`config.mk`:
```
export PLATFORM = ihp-sg13g2
export DESIGN_NAME = split_module_6bit
export DESIGN_NICKNAME = d
export VERILOG_FILES = /design/src/rtl/split_module_6bit.sv
export SDC_FILE = /design/constraint.sdc
export NUM_CORES = 1
export LEC_CHECK = 0
export BUFFER_PORTS_ARGS = -buffer_cell sg13g2_buf_4
export CAP_MARGIN = 20
export CORE_ASPECT_RATIO = 0.9
export CORE_MARGIN = 20
export CORE_UTILIZATION = 50
export CTS_BUF_LIST = sg13g2_buf_8
export DETAILED_ROUTE_END_ITERATION = 16
export PLACE_DENSITY = 0.75
export SETUP_SLACK_MARGIN = 0.3
export SYNTH_ARGS = -nofsm -noshare
export SYNTH_HDL_FRONTEND = slang
export SYNTH_SLANG_ARGS = --single-unit
```
`constraint.sdc`:
```
create_clock -name clk -period 1 [get_ports clk]
set_input_delay 0.1 -clock clk [delete_from_list [all_inputs] [get_ports clk]]
set_output_delay 0.1 -clock clk [all_outputs]
set_load 0.1 [all_outputs]
```
`src/rtl/split_module_6bit.sv`:
```
// Operand splitter for a one-level GF(2) Karatsuba multiplier: captures an A/B pair
// and issues the lo, mid (lo^hi) and hi sub-operand pairs over a valid/ready handshake.
module split_module_6bit #(
   parameter int n = 6,
   parameter int h = n / 2
) (
   input  logic         clk,
   input  logic         rst_n,
   input  logic         in_valid,
   output logic         in_ready,
   input  logic [n-1:0] A_in,
   input  logic [n-1:0] B_in,
   output logic         S_valid,
   input  logic         S_ready,
   output logic [h-1:0] S_a,
   output logic [h-1:0] S_b,
   output logic [1:0]   S_sel,
   output logic         S_last,
   output logic [7:0]   op_count
);

   typedef enum logic [1:0] {
      IDLE      = 2'd0,
      ISSUE_LO  = 2'd1,
      ISSUE_MID = 2'd2,
      ISSUE_HI  = 2'd3
   } state_t;

   state_t       r_state, w_state;
   logic [n-1:0] r_a, r_b, w_a, w_b;
   logic [h-1:0] r_sa, r_sb, w_sa, w_sb;
   logic [1:0]   r_sel, w_sel;
   logic         r_last, w_last;
   logic         r_valid, w_valid;
   logic [7:0]   r_count, w_count;

   function automatic logic [h-1:0] f_lo(input logic [n-1:0] x);
      return x[h-1:0];
   endfunction

   function automatic logic [h-1:0] f_hi(input logic [n-1:0] x);
      return x[h +: h];
   endfunction

   function automatic logic [h-1:0] f_mid(input logic [n-1:0] x);
      return f_lo(x) ^ f_hi(x);
   endfunction

   assign in_ready = (r_state == IDLE);
   assign S_valid  = r_valid;
   assign S_a      = r_sa;
   assign S_b      = r_sb;
   assign S_sel    = r_sel;
   assign S_last   = r_last;
   assign op_count = r_count;

   // Next-state and next-output decode; outputs are precomputed so they leave a register.
   always_comb begin
      w_state = r_state;
      w_a     = r_a;
      w_b     = r_b;
      w_sa    = r_sa;
      w_sb    = r_sb;
      w_sel   = r_sel;
      w_last  = r_last;
      w_valid = r_valid;
      w_count = r_count;
      case (r_state)
         IDLE: begin
            if (in_valid) begin
               w_state = ISSUE_LO;
               w_a     = A_in;
               w_b     = B_in;
               w_sa    = f_lo(A_in);
               w_sb    = f_lo(B_in);
               w_sel   = 2'd1;
               w_last  = 1'b0;
               w_valid = 1'b1;
            end else begin
               w_state = IDLE;
            end
         end
         ISSUE_LO: begin
            if (S_ready) begin
               w_state = ISSUE_MID;
               w_sa    = f_mid(r_a);
               w_sb    = f_mid(r_b);
               w_sel   = 2'd2;
            end else begin
               w_state = ISSUE_LO;
            end
         end
         ISSUE_MID: begin
            if (S_ready) begin
               w_state = ISSUE_HI;
               w_sa    = f_hi(r_a);
               w_sb    = f_hi(r_b);
               w_sel   = 2'd3;
               w_last  = 1'b1;
            end else begin
               w_state = ISSUE_MID;
            end
         end
         ISSUE_HI: begin
            if (S_ready) begin
               // S_a/S_b keep the hi pair while idle.
               w_state = IDLE;
               w_sel   = 2'd0;
               w_last  = 1'b0;
               w_valid = 1'b0;
               w_count = r_count + 8'd1;
            end else begin
               w_state = ISSUE_HI;
            end
         end
         default: begin
            w_state = IDLE;
            w_sel   = 2'd0;
            w_last  = 1'b0;
            w_valid = 1'b0;
         end
      endcase
   end

   // State, captured operands and registered handshake outputs.
   always_ff @(posedge clk or negedge rst_n) begin
      if (!rst_n) begin
         r_state <= IDLE;
         r_a     <= '0;
         r_b     <= '0;
         r_sa    <= '0;
         r_sb    <= '0;
         r_sel   <= 2'd0;
         r_last  <= 1'b0;
         r_valid <= 1'b0;
         r_count <= 8'd0;
      end else begin
         r_state <= w_state;
         r_a     <= w_a;
         r_b     <= w_b;
         r_sa    <= w_sa;
         r_sb    <= w_sb;
         r_sel   <= w_sel;
         r_last  <= w_last;
         r_valid <= w_valid;
         r_count <= w_count;
      end
   end

endmodule

```
==> results of run 1 <==
## metal layers
metal,vias to the layer above,wire [µm],track usage
Metal5,-,0,0
Metal4,0,49,0
Metal3,12,2278,0.08962
Metal2,526,2933,0.1476
Metal1,585,-,-
## stage by stage
step	util	worst slack, ps	hold slack (ps)	cell area [µm²]	setup TNS [ps]
finish	0.7813	103.6	121.2	3928	0
global route	0.7813	47.67	104.8	3928	0
CTS	0.7459	114.8	112.1	3750	0
detailed placement	0.6698	19.74	279.1	3368	0
global placement	0.6698	79.44	274.5	3368	0
floorplan	-	-148.8	197.0	2812	-1743
## repair_timing
action / 4_1_cts / 5_1_grt
pin swaps: 9 / 8
setup buffers: 7 / 10
setup endpoints to repair: 29 / 34
resized for setup: 9 / 9
## layout make-up
type                            count  share of cell area
Timing Repair Buffer               65              0.2351
Sequential cell                    32              0.4037
Multi-Input combinational cell     79              0.2947
Inverter                            3            0.004157
Clock buffer                        9             0.05404
Clock inverter                      6            0.008314
## worst max-delay path by stage
stage | endpoint | slack [ps] | depth (start not counted)
6_report | op_count[6]$_DFFE_PN0P_ | 100 | 6
2_1_floorplan | r_a[3]$_DFFE_PN0P_ | -150 | 5
3_3_place_gp | r_a[1]$_DFFE_PN0P_ | 80 | 5
3_5_place_dp | op_count[7]$_DFFE_PN0P_ | 20 | 4
5_1_grt | op_count[6]$_DFFE_PN0P_ | 50 | 6
4_1_cts | op_count[7]$_DFFE_PN0P_ | 110 | 5
## where the power goes
part | total (mW) | switching, mW | internal [mW]
Combinational | 3.33 | 1.71 | 1.62
Clock | 1.06 | 0.387 | 0.677
Sequential | 2.83 | 0.279 | 2.55
Total | 7.22 | 2.38 | 4.85
## state kept, by name (all words and copies together), names as in the netlist
register and flops:
op_count 8, S_valid 1, S_sel 2, S_a 3
S_b 3, S_last 1, r_b 6, r_a 6
r_state 2
## synthesized netlist by cell type, drive strengths merged, types with 2 or more instances
library cell,count
mux2,36
dfrbpq,32
xor2,9
nand2,6
xnor2,6
nor2,5
buf,4
inv,3
nand2b,3
nand3,3
a21o,2
a21oi,2
nor3,2
## worst max-delay path, stage by stage, from the launching register on
cell	delay (ps)
dfrbpq_2	200
nand4_1	130
buf_4	110
nor3_2	100
buf_2	110
nand2_2	40
xnor2_1	80
## cells by family (layout without fill, tap and decap cells)
kind of cell / after synthesis / in the layout
AOI/OAI and AO/OA: 6 / 6
DFF: 32 / 32
buffers and inverters: 7 / 83
and+or+nand+nor: 22 / 22
xor gates and xnor gates: 15 / 15
muxes: 36 / 36
==> impl_results.md, run 1 <==
- CTS tree: built
- Distinct cells, synth: 22
- Flop2flop setup slack: just over 100 ps
- RD Place Congestion: roughly 0.51
- Final hold vios: 0
- H-tree depth: 3
- F_max: around 1100 MHz
- Slew margin rel.: 0.9088
- Register area: 1586 µm²
- Most common cell after layout, fill and taps aside: mux2_1
- DRC: 0
- Crit. End Element: flip-flop
- Cell accounting for the most synthesized area: dfrbpq_1
- Max-fanout violation count: 0
- DRT antenna net count: 0
- Total of max-cap violations: 0
- Remaining Overflow, GRT: 0
- Hold Startpoint: B_in[3]
- Min cycle time layout: approximately 900 ps
- Tot Pwr: approximately 7.2 mW
- Area of the multi-input gates: between 1000 and 1500 µm²
- Ant. Diodes: 0
- Pwr Density: 1838 nW/µm²
- Worst-path maximum fanout: 5
- Post-Syn Instances: 118
- Detailed Place HPWL: roughly 3.7 mm
- Synth Area per Inst: 23.48 µm²
- Detailed Route WL: 5.261 mm
- Initial Util: 0.5511
- Reg clk slew, reported paths: ~30 ps
- Data arrival time of the worst path: between 900 and 1000 ps
- Compound-Gate Fraction of Synth Area: 0.02423
- Crit path from: r_state[1]$_DFF_PN0_
- First DRT Iteration DRCs: 23
- Inst Count DP: 162
- Top Ports: 35
- Synth top area cells: dfrbpq_1 (57%), mux2_1 (24%), xor2_1 (4.7%), xnor2_1 (3.1%), nand2_1 (1.6%)
- RSZ-0062 raised after global routing: yes
- Worst Hold Class: input port to flip-flop
- TritonCTS buffer count: 9
- Die Wd: ~120 µm
- Clock skew: 4.071 ps
- First-pass GRT wire length: between 8 and 9 mm
- Static Leak: about 110 nW
- Share of cells above drive strength 1: 0.3763
- Number of global-route vias before repair: around 1200
- CTS root buf: buf_8
- Most frequent cells in the layout: mux2_1 (36), buf_4 (33), dfrbpq_1 (22), buf_1 (19), buf_8 (17)
- Hold path cells: 2
- Area growth, synth to finish: 41.78%
- Mux share of post-synthesis cell area: 0.2358
- Vias per cell: about 5.8
- Status: finished clean
- Synth Cell Area: roughly 2800 µm²
- Die area: about 13000 µm²
- Largest net degree at the start of global routing: 9
- Die height: ~110 µm
- Hold buffer count at cts: 0
- First-pass DRT Iterations: 4
- CP Class: flip-flop to flip-flop
- Tap Cells: 0
- Via count: 1123
- Xor-xnor portion of the synthesized cell area: 0.07859
- Slew @ Worst Pin: ~230 ps
- Seq cells post-synth: 32
- Final non-filler cell total: 194
- Syn_nets: approximately 130
- Initial antenna violation count: 0
- Reg-to-reg startpoint: r_state[1]$_DFF_PN0_
- Main combinational cell family by area after synthesis: multiplexers
- Clock Tree Buf Depth: 2
- Port bufs: 34
- Worst hold endpoint: r_b[3]$_DFFE_PN0P_
- Fillcell total: between 150 and 200
- CTS sink cnt: 32
- Gr usage total: 0.05749
- Slew Viols, Final: 0
- R2r worst-path depth: 6
- Nets: around 200
- Placeable core region: a little over 5000 µm²
- Simple-gate share of the synthesized area: 0.07073
- Post-synth top area share: 0.5658
- Final setup violation count: 0
- Critical Path Source Type: flip-flop
- CP Data Required Time: between 1000 and 1500 ps
- Wirelength per Cell: roughly 27 µm
- Reg2reg end: op_count[6]$_DFFE_PN0P_
- VDD IR max: 17.74 mV
- Post-synth top flop: dfrbpq_1
- Period utilisation layout: 0.8964
- Register area share after synthesis: 0.5658
- YS warnings: 1
- Later-pin clock latency in the skew report: between 150 and 200 ps
- Row cnt: 17
Power figures use the tool's default switching activity.
==> inputs of run 2 (changes only) <==
- CELL_PAD_IN_SITES_DETAIL_PLACEMENT: default -> 0
- CELL_PAD_IN_SITES_GLOBAL_PLACEMENT: default -> 1
- CORE_UTILIZATION: 50 -> 42
- HOLD_SLACK_MARGIN: default -> 0.02
==> run 2 against run 1 <==
Clock power is essentially flat. Sequential cell count is the same. Utilization fell by 16 points. Combinational power shrank 7.8%. Critical path depth is 1 lower. Sequential share of layout area is 1.2 points higher. Worst setup slack lost 2.6 ps. Routed wire length shrank 4.3%. Hold slack better by 3.9 ps. Die area rose by 12%. Largest cell class unchanged.
==> impl_results.md, run 2 (same netlist as run 1, synthesis figures left out) <==
- Sequential power share: 0.409 (+0.017)
- Worst-path maximum fanout: 8 (+3)
- Period utilisation layout: 0.8989 (+0.002558)
- Placeable core region: 6136 µm² (+22%)
- Slew margin rel.: 0.9131 (+0.004279)
- Later-pin clock latency in the skew report: 170 ps (about the same)
- Nets: 202 (-1.9%)
- Die height: 117.1 µm (+5.8%)
- Area growth, synth to finish: 37.52%
- Internal: 4.658 mW (-3.9%)
- Register area: 1586 µm² (unchanged)
- CTS tree: built
- Via count: 1070 (-4.7%)
- CTS sink cnt: 32 (unchanged)
- Clk pwr share: 0.152 (+0.005)
- Post-route setup slack: 101.1 ps (-2.558 ps)
- Top Ports: 35 (unchanged)
- Total of max-cap violations: 0 (unchanged)
- Max-fanout violation count: 0 (unchanged)
- Worst Hold Class: input port to flip-flop
- Die Wd: 125.6 µm (+6.0%)
- Detailed Place HPWL: 3.658 mm (-0.94%)
- Post-Place Setup Slack: 35.28 ps (+15.54 ps)
- Min cycle time layout: 898.9 ps (+2.558 ps)
- Number of global-route vias before repair: 1190 (-2.7%)
- Most common cell after layout, fill and taps aside: mux2_1
- Share of cells above drive strength 1: 0.3717 (-0.004561)
- Port bufs: 34 (unchanged)
- Hold buffer count at cts: 0 (unchanged)
- Row cnt: 19 (+2)
- Most frequent cells in the layout: mux2_1 (36), buf_4 (32), dfrbpq_1 (22), buf_1 (17), buf_8 (16)
- Clock skew: 2.256 ps (-1.815 ps)
- Final hold vios: 0 (unchanged)
- Pwr Density: 1833 nW/µm² (-0.29%)
- Wirelength per Cell: 26.36 µm (-2.8%)
- Largest register FFs: 8 (unchanged)
- Clock Tree Buf Depth: 2 (unchanged)
- Area of the multi-input gates: 1159 µm² (+0.16%)
- Gate power share: 0.439 (-0.021)
- Sw Pwr: 2.326 mW (-2.1%)
- Critical Path Source Type: flip-flop
- First DRT Iteration DRCs: 24 (+4.3%)
- CP Data Required Time: 1050 ps (about the same)
- Crit. End Element: flip-flop
- Tap Cells: 0 (unchanged)
- Detailed Route WL: 5.034 mm (-4.3%)
- Sw Share: 0.3330 (+0.004040)
- Initial Util: 0.4515 (-0.09956)
- Fillcell total: 294 (+57%)
- Die area: 14700 µm² (+12%)
- Initial antenna violation count: 0 (unchanged)
- Reg clk slew, reported paths: 30 ps (about the same)
- Ant. Diodes: 0 (unchanged)
- VDD IR max: 24.32 mV (+37%)
- F_max: 1112 MHz (-0.29%)
- RSZ-0062 raised after global routing: yes
- Util after Layout: 0.6209 (-0.1604)
- Slew @ Worst Pin: 217.9 ps (-10.73 ps)
- Static Leak: 180.4 nW (+65%)
- Largest net degree at the start of global routing: 9 (unchanged)
- DRT antenna net count: 0 (unchanged)
- Remaining Overflow, GRT: 0 (unchanged)
- DRC: 0 (unchanged)
- CP Class: flip-flop to flip-flop
- Gr usage total: 0.04969 (-0.007797)
- First-pass DRT Iterations: 4 (unchanged)
- H-tree depth: 3 (unchanged)
- Slew Viols, Final: 0 (unchanged)
- CTS root buf: buf_8
- Vias per cell: 5.602 (-3.2%)
- RD Place Congestion: 0.5093 (-0.95%)
- Data arrival time of the worst path: 950 ps (about the same)
- First-pass GRT wire length: 7.891 mm (-2.9%)
- Final setup violation count: 0 (unchanged)
- TritonCTS buffer count: 9 (unchanged)
- Status: finished clean
- Tot Pwr: 6.985 mW (-3.3%)
-- run 2: cell count changes in the layout (fill, tap and decap cells not counted), sizes merged --
cell / before / now
inv: 9 / 10
buf: 74 / 70
-- run 2: worst paths after layout --
| kind | start | endpoint | slack (ps) | cells past startpoint |
|---|---|---|---|---|
| worst max-delay path | r_state[1]$_DFF_PN0_ | S_a[2]$_DFFE_PN0P_ | 100 | 5 |
| worst min-delay path | B_in[3] | r_b[3]$_DFFE_PN0P_ | 130 | 2 |
| worst max register to register | r_state[1]$_DFF_PN0_ | S_a[2]$_DFFE_PN0P_ | 100 | 5 |
| worst min register to register | op_count[7]$_DFFE_PN0P_ | op_count[7]$_DFFE_PN0P_ | 280 | 1 |
| max in group asynchronous | rst_n | r_a[3]$_DFFE_PN0P_ | 580 | 2 |
| min in group asynchronous | rst_n | S_valid$_DFFE_PN0P_ | 140 | 1 |
-- run 2: metal layers --
layer / global-route usage / wire length, µm
Metal4: 0 / 39
Metal3: 0.08095 / 2137
Metal2: 0.1227 / 2857
Metal5: 0 / 0
-- run 2: final cells by class --
cell class                 count  area share
sequential                    32      0.4162
multi-input combinational     79      0.3043
inverter                       3    0.004286
clock inverter                 7     0.01000
timing repair buffer          61      0.2095
clock buffer                   9     0.05571
-- run 2: worst max-delay path, cell delays in order (launching register included) --
cell      delay, ps
dfrbpq_2        230
buf_2           110
buf_8            70
mux2_1          150
mux2_1          110
mux2_1          110
-- run 2: timing repair --
item / CTS / global route
gates resized for setup: 10 / 7
setup buffers: 10 / 3
pin swaps: 9 / 5
endpoints found under the setup margin: 31 / 35
-- run 2: power by group through the flow --
stage               logic (mW)  registers (mW)  clock network (mW)
finish                    3.07            2.85                1.06
detailed placement        2.81            2.85                   0
global placement          2.78            2.83                   0
CTS                       3.03            2.85                1.08
floorplan                 1.31            3.70                   0
global route              3.23            2.91                1.13
-- run 2: stage by stage --
stage,hold WS (ps),TNS (ps),instance area (µm²),std cells
final,125.1,0,3810,191
after global routing,110.2,0,3810,191
after CTS,119.3,0,3750,188
after detailed placement,275.4,0,3351,162
after global placement,276.4,0,3351,162
after floorplan,197.0,-1743,2812,118
==> inputs of run 3 (changes only) <==
- ABC_AREA: default -> 1
- CORE_UTILIZATION: 42 -> 39
- PLACE_DENSITY: 0.75 -> 0.74
==> run 3 against run 2 <==
Final cell count is 23% higher. Clock power hardly changed. Die area is 1.4% higher. Maximum frequency is 2.1% lower. Sequential power is 3% lower. Sequential share of layout area is 1.5 points lower. Utilization is 1.7 points higher. Total power is 0.69% higher. Non-clock buffer count is 10 higher. Critical path depth stayed put. Highest routed layer unchanged.
==> impl_results.md, run 3 <==
- Status: finished clean
- Share of cells above drive strength 1: 0.3590 (-0.01275)
- Xor-xnor portion of the synthesized cell area: 0.07187 (-0.006713)
- Die height: 117.8 µm (+0.67%)
- Clock Tree Buf Depth: 2 (unchanged)
- Critical Path Source Type: flip-flop
- TritonCTS buffer count: 9 (unchanged)
- Max-fanout violation count: 0 (unchanged)
- CTS sink cnt: 32 (unchanged)
- Register area share after synthesis: 0.5971 (+0.03128)
- Most frequent cells in the layout: buf_4 (33), inv_1 (26), dfrbpq_1 (24), nand2_1 (23), o21ai_1 (19)
- CTS tree: built
- Initial Util: 0.4255 (-0.02604)
- Clk pwr share: 0.151 (about the same)
- RSZ-0062 raised after global routing: yes
- Synth top area cells: dfrbpq_1 (60%), nand2_1 (7.2%), o21ai_1 (6.6%), inv_1 (4.6%), xnor2_1 (4.4%)
- Area growth, synth to finish: 50.03%
- Final hold vios: 0 (unchanged)
- Most common cell after layout, fill and taps aside: buf_4
- Later-pin clock latency in the skew report: 170 ps (about the same)
- Main combinational cell family by area after synthesis: simple AND/OR/NAND/NOR gates
- Nets: 245 (+21%)
- YS warnings: 1 (unchanged)
- H-tree depth: 3 (unchanged)
- Post-Place Setup Slack: 80.54 ps (+45.25 ps)
- Mux share of post-synthesis cell area: 0.02764 (-0.2081)
- Top Family by Delay on Critical Path: simple AND/OR/NAND/NOR gates
- Fillcell total: 317 (+7.8%)
- Post-synth top flop: dfrbpq_1
- Synth Cell Area: 2625 µm² (-5.2%)
- Compound-Gate Fraction of Synth Area: 0.08777 (+0.06354)
- Crit path cell chain: nand3_1 > buf_1 > nor2_2 > nand4_1 > xnor2_1
- Pwr Density: 1785 nW/µm² (-2.6%)
- CP Data Required Time: 1050 ps (about the same)
- DRT antenna net count: 0 (unchanged)
- Hold path cells: 3 (+1)
- Largest register FFs: 8 (unchanged)
- Vias per cell: 5.239 (-6.5%)
- Post-synth top area share: 0.5971 (+0.03128)
- Crit path largest cell delay: 210 ps (-20 ps)
- Largest net degree at the start of global routing: 9 (unchanged)
- Initial antenna violation count: 0 (unchanged)
- Via count: 1226 (+15%)
- Clock skew: 3.493 ps (+1.237 ps)
- Data arrival time of the worst path: 970 ps (+20 ps)
- Gate power share: 0.456 (+0.017)
- WP buf/inv: 1 (-1)
- Tap Cells: 0 (unchanged)
- CP Class: flip-flop to flip-flop
- Reg clk slew, reported paths: 30 ps (about the same)
- F_max: 1089 MHz (-2.1%)
- Most instantiated library cell after synthesis: dfrbpq_1
- Internal: 4.508 mW (-3.2%)
- Post-route setup slack: 81.62 ps (-19.44 ps)
- Wirelength per Cell: 22.58 µm (-14%)
- Hold buffer count at cts: 0 (unchanged)
- Final setup violation count: 0 (unchanged)
- Total of max-cap violations: 0 (unchanged)
- Detailed Route WL: 5.284 mm (+5.0%)
- Sw Share: 0.3591 (+0.02602)
- Commonest cells in the netlist: dfrbpq_1 (32), nand2_1 (26), inv_1 (22)
- Post-Syn Instances: 150 (+27%)
- RD Place Congestion: 0.5019 (-1.5%)
- Die Wd: 126.5 µm (+0.69%)
- Total negative slack: 0 ps (unchanged)
- Seq cells post-synth: 32 (unchanged)
- Distinct cells, synth: 18 (-18%)
- Simple-gate share of the synthesized area: 0.1555 (+0.08477)
- Min cycle time layout: 918.4 ps (+19.44 ps)
- Cell accounting for the most synthesized area: dfrbpq_1
- Die area: 14900 µm² (+1.4%)
- Worst-path maximum fanout: 5 (-3)
- Sw Pwr: 2.525 mW (+8.6%)
- WP depth: 5 (unchanged)
- Remaining Overflow, GRT: 0 (unchanged)
- Worst Hold Class: input port to flip-flop
- Static Leak: 171.5 nW (-4.9%)
- Ant. Diodes: 0 (unchanged)
- Crit. End Element: flip-flop
- DRC: 0 (unchanged)
- Synth Area per Inst: 17.50 µm² (-25%)
- First-pass DRT Iterations: 4 (unchanged)
- Port bufs: 34 (unchanged)
- Sequential power share: 0.393 (-0.016)
- First DRT Iteration DRCs: 63 (+160%)
- Slew margin rel.: 0.9090 (-0.004085)
- Placeable core region: 6171 µm² (+0.56%)
- Top Ports: 35 (unchanged)
- Period utilisation layout: 0.9184 (+0.01944)
- Slew @ Worst Pin: 228.2 ps (+10.24 ps)
- CTS root buf: buf_8
- Crit-path slowest cell: dfrbpq_2
- Number of global-route vias before repair: 1238 (+4.0%)
- VDD IR max: 13.74 mV (-43%)
- R2r worst-path depth: 5 (unchanged)
- First-pass GRT wire length: 7.804 mm (-1.1%)
- Detailed Place HPWL: 3.755 mm (+2.6%)
- Gr usage total: 0.05016 (+0.0004675)
- Syn_nets: 166 (+24%)
- Slew Viols, Final: 0 (unchanged)
- Row cnt: 19 (unchanged)
run 3: cell count changes in the layout (fill, tap and decap cells not counted), sizes merged, moves of 10 or more:
cell   previous run  this run
buf              70        80
o21ai             1        19
nand2             6        29
inv              10        29
mux2             36         4
run 3: metrics by stage:
step             util  cells  hold WS (ps)  power (mW)  instance area (µm²)
2_1_floorplan       -    150         173.8       4.641                 2662
6_report       0.6383    234         93.88       7.033                 3939
4_1_cts        0.6148    224         82.95       6.812                 3794
3_5_place_dp   0.5219    195         273.9       5.325                 3221
5_1_grt        0.6383    234         86.36       7.374                 3939
3_3_place_gp   0.5219    195         275.8       5.291                 3221
run 3: worst reg2reg max path, delay by kind of cell, from the launching register on:
family                 cells  stage delay (ps)
flip-flops                 1              210
AND/OR/NAND/NOR            3              360
XOR/XNOR                   1              120
buffers and inverters      1              110
run 3: final timing paths:
check	slack, ps	from	to
worst min-delay path	90	A_in[5]	r_a[5]$_DFFE_PN0P_
worst max-delay path	80	r_state[1]$_DFF_PN0_	op_count[6]$_DFFE_PN0P_
worst min register to register	290	op_count[7]$_DFFE_PN0P_	op_count[7]$_DFFE_PN0P_
max in group asynchronous	570	rst_n	S_last$_DFFE_PN0P_
min in group asynchronous	140	rst_n	r_b[3]$_DFFE_PN0P_
worst max register to register	80	r_state[1]$_DFF_PN0_	op_count[6]$_DFFE_PN0P_
run 3: logic make-up (layout without fill, tap and decap cells):
kind of cell              Yosys count  in the layout
buffers and inverters              25            109
xor gates and xnor gates           13             13
DFF                                32             32
and+or+nand+nor                    51             51
muxes                               4              4
AOI/OAI and AO/OA                  25             25
run 3: timing repair:
| action | 4_1_cts | 5_1_grt |
|---|---|---|
| endpoints found under the setup margin | 34 | 33 |
| pin swaps | 10 | 12 |
| gates cloned | 0 | 0 |
| resized for setup | 24 | 16 |
| setup buffers | 13 | 10 |
run 3: final cells by class:
| class | count | area [µm²] | share of cell area |
|---|---|---|---|
| clock buffer | 9 | 212.3 | 0.05389 |
| sequential | 32 | 1582 | 0.4017 |
| multi-input combinational | 93 | 932.6 | 0.2368 |
| inverter | 22 | 143.3 | 0.03639 |
| clock inverter | 7 | 38.10 | 0.009673 |
| timing repair buffer | 71 | 1031 | 0.2616 |
run 3: power by group through the flow:
stage | Clock (mW) | Sequential (mW) | Combinational, mW
after floorplan | 0 | 3.65 | 0.986
after global placement | 0 | 2.76 | 2.53
after detailed placement | 0 | 2.79 | 2.54
after CTS | 1.08 | 2.77 | 2.96
after global routing | 1.14 | 2.82 | 3.42
final | 1.06 | 2.77 | 3.21
run 3: routing by layer:
layer,GRT usage,wire (µm)
Metal2,0.1197,2873
Metal3,0.08225,2247
Metal4,0.003465,163
Metal5,0,0
